`src/rtl/subtrator_serial_pkg.sv`:
```
// Shared definitions for subtrator_serial: FSM state encoding, slice width
// and the WIDTH legality check used at elaboration.
package subtrator_serial_pkg;

  localparam int SLICE_W = 2;

  typedef enum logic [1:0] {
    S_IDLE = 2'd0,
    S_RUN  = 2'd1,
    S_DONE = 2'd2
  } state_e;

  // The serial datapath consumes SLICE_W bits per cycle, so WIDTH must be a
  // non-zero multiple of it.
  function automatic bit width_ok(input int w);
    return (w >= SLICE_W) && ((w % SLICE_W) == 0);
  endfunction

endpackage

```
`src/rtl/subtrator_serial_if.sv`:
```
// Start/done handshake and operand/result bus of subtrator_serial.
// The ovf signal exists only when SUBTRATOR_SERIAL_OVF_EN is defined.
interface subtrator_serial_if #(
  parameter int WIDTH = 8
);
  logic             start;
  logic [WIDTH-1:0] a;
  logic [WIDTH-1:0] b;
  logic             bin;
  logic             ready;
  logic             busy;
  logic             done;
  logic [WIDTH-1:0] diff;
  logic             bout;
`ifdef SUBTRATOR_SERIAL_OVF_EN
  logic             ovf;

  modport master (output start, a, b, bin,
                  input  ready, busy, done, diff, bout, ovf);
  modport slave  (input  start, a, b, bin,
                  output ready, busy, done, diff, bout, ovf);
`else
  modport master (output start, a, b, bin,
                  input  ready, busy, done, diff, bout);
  modport slave  (input  start, a, b, bin,
                  output ready, busy, done, diff, bout);
`endif

endinterface

```
`src/rtl/subtrator_serial_slice.sv`:
```
// 2-bit ripple-borrow subtractor slice (Subtrator2Bits) built from two
// 1-bit full subtractors. Purely combinational.
module Subtrator1Bit (
  input  logic a,
  input  logic b,
  input  logic bin,
  output logic diff,
  output logic bout
);
  assign diff = a ^ b ^ bin;
  assign bout = (~a & b) | (~(a ^ b) & bin);
endmodule

module Subtrator2Bits (
  input  logic [1:0] a,
  input  logic [1:0] b,
  input  logic       bin,
  output logic [1:0] diff,
  output logic       bout
);
  logic borrow_mid;

  Subtrator1Bit u_bit0 (
    .a    (a[0]),
    .b    (b[0]),
    .bin  (bin),
    .diff (diff[0]),
    .bout (borrow_mid)
  );

  Subtrator1Bit u_bit1 (
    .a    (a[1]),
    .b    (b[1]),
    .bin  (borrow_mid),
    .diff (diff[1]),
    .bout (bout)
  );
endmodule

```
`src/rtl/subtrator_serial.sv`:
```
// Multi-cycle WIDTH-bit subtractor computing a - b - bin two bits per clock
// through one shared Subtrator2Bits slice, with a start/ready/done handshake.
// Optional feature: define SUBTRATOR_SERIAL_OVF_EN to add the signed
// overflow flag (ovf) and the sampled operand MSB storage it needs.
module subtrator_serial
  import subtrator_serial_pkg::*;
#(
  parameter int WIDTH = 8
) (
  input  logic               clk,
  input  logic               rst_n,
  subtrator_serial_if.slave  bus
);
  localparam int STEPS = WIDTH / SLICE_W;
  localparam int CNT_W = (STEPS > 1) ? $clog2(STEPS) : 1;
  localparam logic [CNT_W-1:0] CNT_LAST = CNT_W'(STEPS - 1);

  if (!width_ok(WIDTH)) begin : g_width_chk
    $error("subtrator_serial: WIDTH must be even and at least 2");
  end

  state_e             state, state_nxt;
  logic [WIDTH-1:0]   a_sr, b_sr, res_sr, res_nxt, diff_q;
  logic               borrow_q, bout_q;
  logic [CNT_W-1:0]   cnt;
  logic [SLICE_W-1:0] slice_d;
  logic               slice_bout;
  logic               last;
  logic               ready, busy, done;
`ifdef SUBTRATOR_SERIAL_OVF_EN
  logic               a_msb, b_msb, ovf_q;
`endif

  Subtrator2Bits u_slice (
    .a    (a_sr[SLICE_W-1:0]),
    .b    (b_sr[SLICE_W-1:0]),
    .bin  (borrow_q),
    .diff (slice_d),
    .bout (slice_bout)
  );

  // New slice bits enter at the top; after STEPS shifts the LSB pair has
  // reached bit 0. Written as shifts so WIDTH == SLICE_W needs no special case.
  assign res_nxt = (res_sr >> SLICE_W) | (WIDTH'(slice_d) << (WIDTH - SLICE_W));
  assign last    = (state == S_RUN) && (cnt == CNT_LAST);

  // State register
  always_ff @(posedge clk or negedge rst_n) begin
    if (!rst_n) state <= S_IDLE;
    else        state <= state_nxt;
  end

  // Next-state logic; start is looked at only in IDLE
  always_comb begin
    state_nxt = state;
    case (state)
      S_IDLE:  if (bus.start) state_nxt = S_RUN;
      S_RUN:   if (last)      state_nxt = S_DONE;
      S_DONE:                 state_nxt = S_IDLE;
      default:                state_nxt = S_IDLE;
    endcase
  end

  // Handshake outputs decoded from state
  always_comb begin
    ready = 1'b0;
    busy  = 1'b0;
    done  = 1'b0;
    case (state)
      S_IDLE:  ready = 1'b1;
      S_RUN:   busy  = 1'b1;
      S_DONE:  done  = 1'b1;
      default: ready = 1'b0;
    endcase
  end

  // Operand capture, serial shift/borrow chain and result registers.
  // Results are captured on the edge entering DONE so they are valid
  // together with the done pulse and otherwise hold.
  always_ff @(posedge clk or negedge rst_n) begin
    if (!rst_n) begin
      a_sr     <= '0;
      b_sr     <= '0;
      res_sr   <= '0;
      borrow_q <= 1'b0;
      cnt      <= '0;
      diff_q   <= '0;
      bout_q   <= 1'b0;
`ifdef SUBTRATOR_SERIAL_OVF_EN
      a_msb    <= 1'b0;
      b_msb    <= 1'b0;
      ovf_q    <= 1'b0;
`endif
    end else begin
      case (state)
        S_IDLE: begin
          if (bus.start) begin
            a_sr     <= bus.a;
            b_sr     <= bus.b;
            borrow_q <= bus.bin;
            cnt      <= '0;
`ifdef SUBTRATOR_SERIAL_OVF_EN
            a_msb    <= bus.a[WIDTH-1];
            b_msb    <= bus.b[WIDTH-1];
`endif
          end
        end
        S_RUN: begin
          a_sr     <= a_sr >> SLICE_W;
          b_sr     <= b_sr >> SLICE_W;
          res_sr   <= res_nxt;
          borrow_q <= slice_bout;
          if (last) begin
            diff_q <= res_nxt;
            bout_q <= slice_bout;
`ifdef SUBTRATOR_SERIAL_OVF_EN
            ovf_q  <= (a_msb != b_msb) && (res_nxt[WIDTH-1] != a_msb);
`endif
          end else begin
            cnt <= cnt + CNT_W'(1);
          end
        end
        default: begin
        end
      endcase
    end
  end

  assign bus.ready = ready;
  assign bus.busy  = busy;
  assign bus.done  = done;
  assign bus.diff  = diff_q;
  assign bus.bout  = bout_q;
`ifdef SUBTRATOR_SERIAL_OVF_EN
  assign bus.ovf   = ovf_q;
`endif

endmodule
```
`src/flat_wrapper.sv`:
```
// flat-port wrapper written by rule: the top's interface ports become plain ports
module subtrator_serial_flat import subtrator_serial_pkg::*;
#(
  parameter int WIDTH = 8
)
  (clk, rst_n, bus_start, bus_a, bus_b, bus_bin, bus_ready, bus_busy, bus_done, bus_diff, bus_bout);
  subtrator_serial_if #(.WIDTH(WIDTH)) bus_i ();
  input  logic clk;
  input  logic rst_n;
  input wire logic [$bits(bus_i.start)-1:0] bus_start;
  input wire logic [$bits(bus_i.a)-1:0] bus_a;
  input wire logic [$bits(bus_i.b)-1:0] bus_b;
  input wire logic [$bits(bus_i.bin)-1:0] bus_bin;
  output wire logic [$bits(bus_i.ready)-1:0] bus_ready;
  output wire logic [$bits(bus_i.busy)-1:0] bus_busy;
  output wire logic [$bits(bus_i.done)-1:0] bus_done;
  output wire logic [$bits(bus_i.diff)-1:0] bus_diff;
  output wire logic [$bits(bus_i.bout)-1:0] bus_bout;
  assign bus_i.start = bus_start;
  assign bus_i.a = bus_a;
  assign bus_i.b = bus_b;
  assign bus_i.bin = bus_bin;
  assign bus_ready = bus_i.ready;
  assign bus_busy = bus_i.busy;
  assign bus_done = bus_i.done;
  assign bus_diff = bus_i.diff;
  assign bus_bout = bus_i.bout;
  subtrator_serial #(.WIDTH(WIDTH)) u_core (.clk(clk), .rst_n(rst_n), .bus(bus_i));
endmodule
```
`config.mk`:
```
export PLATFORM = ihp-sg13g2
export DESIGN_NAME = subtrator_serial_flat
export DESIGN_NICKNAME = d
export VERILOG_FILES = /design/src/rtl/subtrator_serial_pkg.sv /design/src/rtl/subtrator_serial_if.sv /design/src/rtl/subtrator_serial_slice.sv /design/src/rtl/subtrator_serial.sv /design/src/flat_wrapper.sv
export SDC_FILE = /design/constraint.sdc
export NUM_CORES = 1
export LEC_CHECK = 0
export CORE_MARGIN = 22
export CORE_UTILIZATION = 55
export DETAILED_ROUTE_END_ITERATION = 7
export DONT_BUFFER_PORTS = 1
export PLACE_DENSITY = 0.74
export SLEW_MARGIN = 30
export SYNTH_ARGS = -nofsm -noshare
export SYNTH_HDL_FRONTEND = slang
export SYNTH_HIERARCHICAL = 1
export SYNTH_SLANG_ARGS = --single-unit
export TNS_END_PERCENT = 10
```
`constraint.sdc`:
```
create_clock -name clk -period 1.31 [get_ports clk]
set_input_delay 0.1965 -clock clk [delete_from_list [all_inputs] [get_ports clk]]
set_output_delay 0.1965 -clock clk [all_outputs]
set_load 0.005 [all_outputs]
```
==> out/qor.yml, run 1 <==
status: "complete, no violations"
routed_wirelength_um: 4820
drt_drc_violations_left: 0
antenna_violating_nets_post_route: 0
nets: 186
slowest_stage: "sg13g2_dfrbpq_1"
final_min_period_over_clock_period: 0.829
n_antenna_cell: 0
cp_slowest_stage_delay_ps: 240
postSynthRegisterBits: 36
yosys.area.top_type_share: 0.590
dp_slack_ps: 281
cp_cell_sequence: "buf_1, inv_1, nor2_1"
synth.top_cells.by_area: "sg13g2_dfrbpq_1, sg13g2_mux2_1, sg13g2_a22oi_1"
syn-cell-area_sq_mm: 0.00299
final_count_of_hold_timing_violations: 0
syn_area_cell_sq_um: 19.5
route.vias.total: 1129
post-synth-top-count-cell: "sg13g2_dfrbpq_1"
largest_net_degree_at_the_start_of_global_routing: 37
die_x_um: 118
gr-total-overflow: 0
drv_fanout: 0
rsz0062_at_grt: "false"
worst_case_setup_margin_in_the_final_layout_ps: 223
initial_utilization: 0.567
wl_metal2_um: 2510
wire_length_of_the_first_global_routing_pass_um: 7420
cap_viol_max_count: 0
share_of_layout_cells_above_drive_strength_1: 0.0714
core_area_sq_mm: 0.00527
worstHoldPathType: "in2async"
critical_path.top_delay_family: "buffers and inverters"
reg2reg_slack_ps: 260
syn-instance-count: 153
endpoints_failing_setup: 0
cts.htree.levels: 3
track_usage: 0.0512
synth_seq_area_share: 0.590
grt_antenna_before_repair: 0
critical_path_arrival_ps: 890
worstPathRequired_ps: 1110
most_numerous_cell_types_in_the_synthesized_netlist: "sg13g2_dfrbpq_1, sg13g2_a22oi_1, sg13g2_o21ai_1, sg13g2_mux2_1, sg13g2_inv_1"
critical_path.endpoint: "bus_done"
critPathBufInv: 2
dr_wl_metal4_um: 92
path_depth: 3
dpl.hpwl_um: 3600
clock-sinks: 36
port-buffer-count: 0
i_o_pin_total: 32
worst_r2r_path_depth: 4
flow.area_growth_from_synthesis_pct: 3.82
cts_repair_resize_count: 0
worst_slew_margin_rel: 0.897
path_clk_slew_ps: 40
slew_viol_final: 0
critical_path.reg2reg.endpoint: "u_core/bus.diff[3]"
die_h_um: 118
cp-start-kind: "register"
area_leader_netlist: "sg13g2_dfrbpq_1"
synth_ff_type: "sg13g2_dfrbpq_1"
detailedRoute.firstIterationViolations: 125
finalWeightedCongestion: 0.519
clock-skew-final_ps: 8.50
wl_metal3_um: 2210
clock_tree.buffer_depth: 2
worst_skew_late_latency_ps: 230
synth_fp_nets: 173
timing.fmax_mhz: 920
setup.worst_path.class: "reg2out"
avgViaCountPerCell: 6.72
path_max_fanout: 7
n_taps: 0
critical_path.endpoint_type: "primary output"
cts.repair_timing.setup_buffer_count: 0
std_cell_rows: 19
die_area_sq_mm: 0.0139
timing.final.crit_period_ps: 1090
rr_startpoint: "u_core/state[0]"
first_pass_detailed_route_iteration_total: 4
post_drt_wl_per_cell_um: 28.7
first_global_vias: 1104
critical_path.startpoint: "u_core/state[1]"
ys_warn_count: 7
cts.hold.buffers_added: 0
numCtsBuffers: 9
setup_total_negative_slack_ps: 0
cts_root_buffer: "sg13g2_buf_4"
worstMarginPinSlew_ps: 258
count_of_unique_library_cells_instantiated_by_yosys: 20
clock_tree_from_tritoncts: "built"
## placed cells by master (no fill, tap or decap), types with 4 or more instances in the layout
cell type	Yosys	routed
sg13g2_dfrbpq_1	36	36
sg13g2_o21ai_1	18	18
sg13g2_a22oi_1	18	18
sg13g2_inv_1	13	17
sg13g2_mux2_1	15	15
sg13g2_nand2b_1	10	10
sg13g2_buf_4	0	9
sg13g2_buf_1	2	9
sg13g2_nand2_1	9	9
sg13g2_nor2_1	6	6
sg13g2_nor2b_1	6	6
sg13g2_xnor2_1	4	4
## sequential cells by signal, summed over array words and instances, names as in the netlist
signal,count
u_core/a_sr,8
u_core/b_sr,8
u_core/borrow_q,1
u_core/bus.bout,1
u_core/bus.diff,8
u_core/cnt,2
u_core/res_sr,6
u_core/state,2
## stage by stage
stage | cells | area, sq um | hold slack [ps] | utilization
after floorplan | 153 | 2990 | 268 | -
after global placement | 155 | 2950 | 284 | 0.560
after detailed placement | 155 | 2950 | 289 | 0.560
after CTS | 168 | 3100 | 72.5 | 0.589
after global routing | 168 | 3100 | 51.6 | 0.589
final | 168 | 3100 | 64.6 | 0.589
## routing by layer
metal   vias up  GRT usage  share of wire
Metal2      524      0.132           0.52
Metal1      580          -              -
Metal4        2          0          0.019
Metal5        -          0         0.0027
Metal3       23     0.0795           0.46
## kinds of logic (layout without fill, tap and decap cells)
logic type,count (synthesis),count (layout),synth area share
compound gates,40,40,0.133
simple gates,37,37,0.105
flops,36,36,0.590
buf+inv,21,36,0.0613
mux,15,15,0.0910
xor+xnor,4,4,0.0194
## area by class of cell
type	instances	area [sq um]
clock buffers	9	131
fillers	270	2170
clock inverters	4	21.8
multi-input cells	96	1040
repair buffers	10	74.4
flip-flops and latches	36	1760
inverters	13	70.8
## worst min path at each step
stage	from	end	cells past startpoint
after floorplan	u_core/a_sr[7]	u_core/a_sr[7]	2
after global placement	u_core/a_sr[5]	u_core/a_sr[5]	2
after detailed placement	u_core/a_sr[5]	u_core/a_sr[5]	2
after CTS	rst_n	u_core/a_sr[4]	0
after global routing	rst_n	u_core/a_sr[4]	0
final	rst_n	u_core/a_sr[4]	0
Power of run 1 is left out: the tool's default activity adds up to more than one toggle a clock period on the data nets, which glitch-free logic cannot reach.
==> run 2: changes to the inputs <==
ABC_AREA = 1   (was not set)
clock period = 1.1 ns   (was 1.31 ns; I/O delays follow)
==> run 2 against run 1 <==
Effect of this change: count of clock-buffer cells in the layout unchanged; worst hold slack got worse by 25 ps; critical path depth is 1 higher; critical endpoint unchanged; synthesized area up 8.8%.
==> out/qor.yml, run 2 <==
status: "complete, no violations"
clock_tree.buffer_depth: 2
cts.hold.buffers_added: 0
multi_input_area_sq_mm: 0.00119
gr-total-overflow: 0
layout.cells.most_common: "sg13g2_nand2_1"
final-seq-area_sq_mm: 0.00177
synth_ff_type: "sg13g2_dfrbpq_1"
critical_path.endpoint: "bus_done"
slew_viol_final: 0
worstHoldPathType: "in2async"
report.power.total_mw: 4.81
drv_fanout: 0
fillers: 336
avgViaCountPerCell: 5.72
track_usage: 0.0541
port-buffer-count: 0
initial_utilization: 0.560
most_numerous_cell_types_in_the_synthesized_netlist: "sg13g2_nand2_1, sg13g2_dfrbpq_1, sg13g2_nand3_1, sg13g2_inv_1, sg13g2_o21ai_1"
routed_wirelength_um: 5130
rsz0062_at_grt: "true"
first_global_vias: 1416
syn-cell-area_sq_mm: 0.00325
worst_case_setup_margin_in_the_final_layout_ps: 70.5
largest_net_degree_at_the_start_of_global_routing: 37
worstPathRequired_ps: 940
place_inst: 220
drt_drc_violations_left: 0
postSynthRegisterBits: 36
worstMarginPinSlew_ps: 275
path_max_fanout: 7
dpl.hpwl_um: 3760
cp_cell_sequence: "inv_2, buf_2, buf_1, nor2_1"
timing.final.crit_period_ps: 1030
pwr_density_cell_mw_per_mm2: 1430
final_cells: 233
synth_fp_nets: 235
ys_warn_count: 7
nets: 251
final_count_of_hold_timing_violations: 0
clock_tree_from_tritoncts: "built"
timing.fmax_mhz: 971
final_util: 0.578
core_area_sq_mm: 0.00581
count_of_unique_library_cells_instantiated_by_yosys: 16
antenna_violating_nets_post_route: 0
synth.top_cells.by_area: "sg13g2_dfrbpq_1, sg13g2_nand2_1, sg13g2_nand3_1"
wire_length_of_the_first_global_routing_pass_um: 8370
critical_path.startpoint: "u_core/state[1]"
cp_slowest_stage_delay_ps: 220
cts.htree.levels: 3
first_pass_detailed_route_iteration_total: 4
share_of_layout_cells_above_drive_strength_1: 0.116
cp-start-kind: "register"
syn-instance-count: 215
setup.worst_path.class: "reg2out"
clock-skew-final_ps: 3.96
numCtsBuffers: 9
critical_path.top_delay_family: "buffers and inverters"
post-synth-top-count-cell: "sg13g2_nand2_1"
yosys.area.top_type_share: 0.542
reg2reg_slack_ps: 130
path_depth: 4
std_cell_rows: 20
die_area_sq_mm: 0.0146
post_drt_wl_per_cell_um: 22.0
final_min_period_over_clock_period: 0.936
cap_viol_max_count: 0
syn_area_cell_sq_um: 15.1
clock-sinks: 36
grt_antenna_before_repair: 0
cts_root_buffer: "sg13g2_buf_4"
path_clk_slew_ps: 40
route.vias.total: 1332
endpoints_failing_setup: 0
critical_path.endpoint_type: "primary output"
slowest_stage: "sg13g2_dfrbpq_1"
worst_slew_margin_rel: 0.890
n_antenna_cell: 0
flow.area_growth_from_synthesis_pct: 3.12
dp_slack_ps: 102
finalWeightedCongestion: 0.494
layout_common_cells: "sg13g2_nand2_1, sg13g2_dfrbpq_1, sg13g2_inv_1"
static-leakage-power_nw: 165
critical_path_arrival_ps: 860
rr_startpoint: "u_core/state[1]"
worst_r2r_path_depth: 6
i_o_pin_total: 32
worst_skew_late_latency_ps: 230
die_x_um: 121
critical_path.reg2reg.endpoint: "u_core/bus.diff[7]"
irDropWorstVdd_uv: 8650
die_h_um: 121
synth_seq_area_share: 0.542
setup_total_negative_slack_ps: 0
n_taps: 0
detailedRoute.firstIterationViolations: 56
critPathBufInv: 3
area_leader_netlist: "sg13g2_dfrbpq_1"
==> run 2: final cells by class <==
cell class	count	share of cell area
clock buffer	9	0.0389
timing repair buffer	14	0.0308
sequential	36	0.527
multi-input combinational	147	0.355
clock inverter	4	0.00649
inverter	23	0.0416
==> run 2: worst min path at each step <==
stage,slack (ps),start,depth (start not counted),endpoint
finish,40,rst_n,0,u_core/bus.diff[4]
global route,30,rst_n,0,u_core/bus.diff[1]
CTS,50,rst_n,0,u_core/a_sr[6]
detailed placement,280,rst_n,0,u_core/bus.diff[1]
global placement,280,rst_n,0,u_core/bus.diff[1]
floorplan,260,rst_n,0,u_core/a_sr[0]
==> run 2: cells by family after synthesis <==
kind of cell,after synthesis,synth area share
buffers and inverters,32,0.0937
DFF,36,0.542
AOI/OAI and AO/OA,18,0.0502
and+or+nand+nor,127,0.303
muxes,2,0.0112
==> run 2: routing by layer <==
layer	global-route usage	routed length (um)
Metal5	0	0
Metal4	0	38
Metal3	0.0818	2230
Metal2	0.143	2860
==> run 2: what timing repair did <==
| action | CTS | global route |
|---|---|---|
| gates resized for setup | 0 | 5 |
| setup endpoints to repair | 0 | 3 |
| setup buffers | 0 | 0 |
==> run 2: through the flow <==
stage	hold slack (ps)	instance area, sq um
2_1_floorplan	262	3250
3_3_place_gp	277	3190
3_5_place_dp	281	3190
4_1_cts	45.8	3340
5_1_grt	27.4	3350
6_report	39.3	3350
==> run 2: power by group <==
| group | internal [mW] | switching (mW) |
|---|---|---|
| clock | 0.310 | 0.305 |
| combinational | 0.514 | 0.821 |
| sequential | 2.61 | 0.246 |
==> run 2: worst register-to-register path: cells and delay by family (launching register included) <==
| family | cells | stage delay [ps] |
|---|---|---|
| simple gates | 3 | 330 |
| buf+inv | 2 | 270 |
| flops | 1 | 210 |
| compound gates | 1 | 50 |
Power figures use the tool's default switching activity.
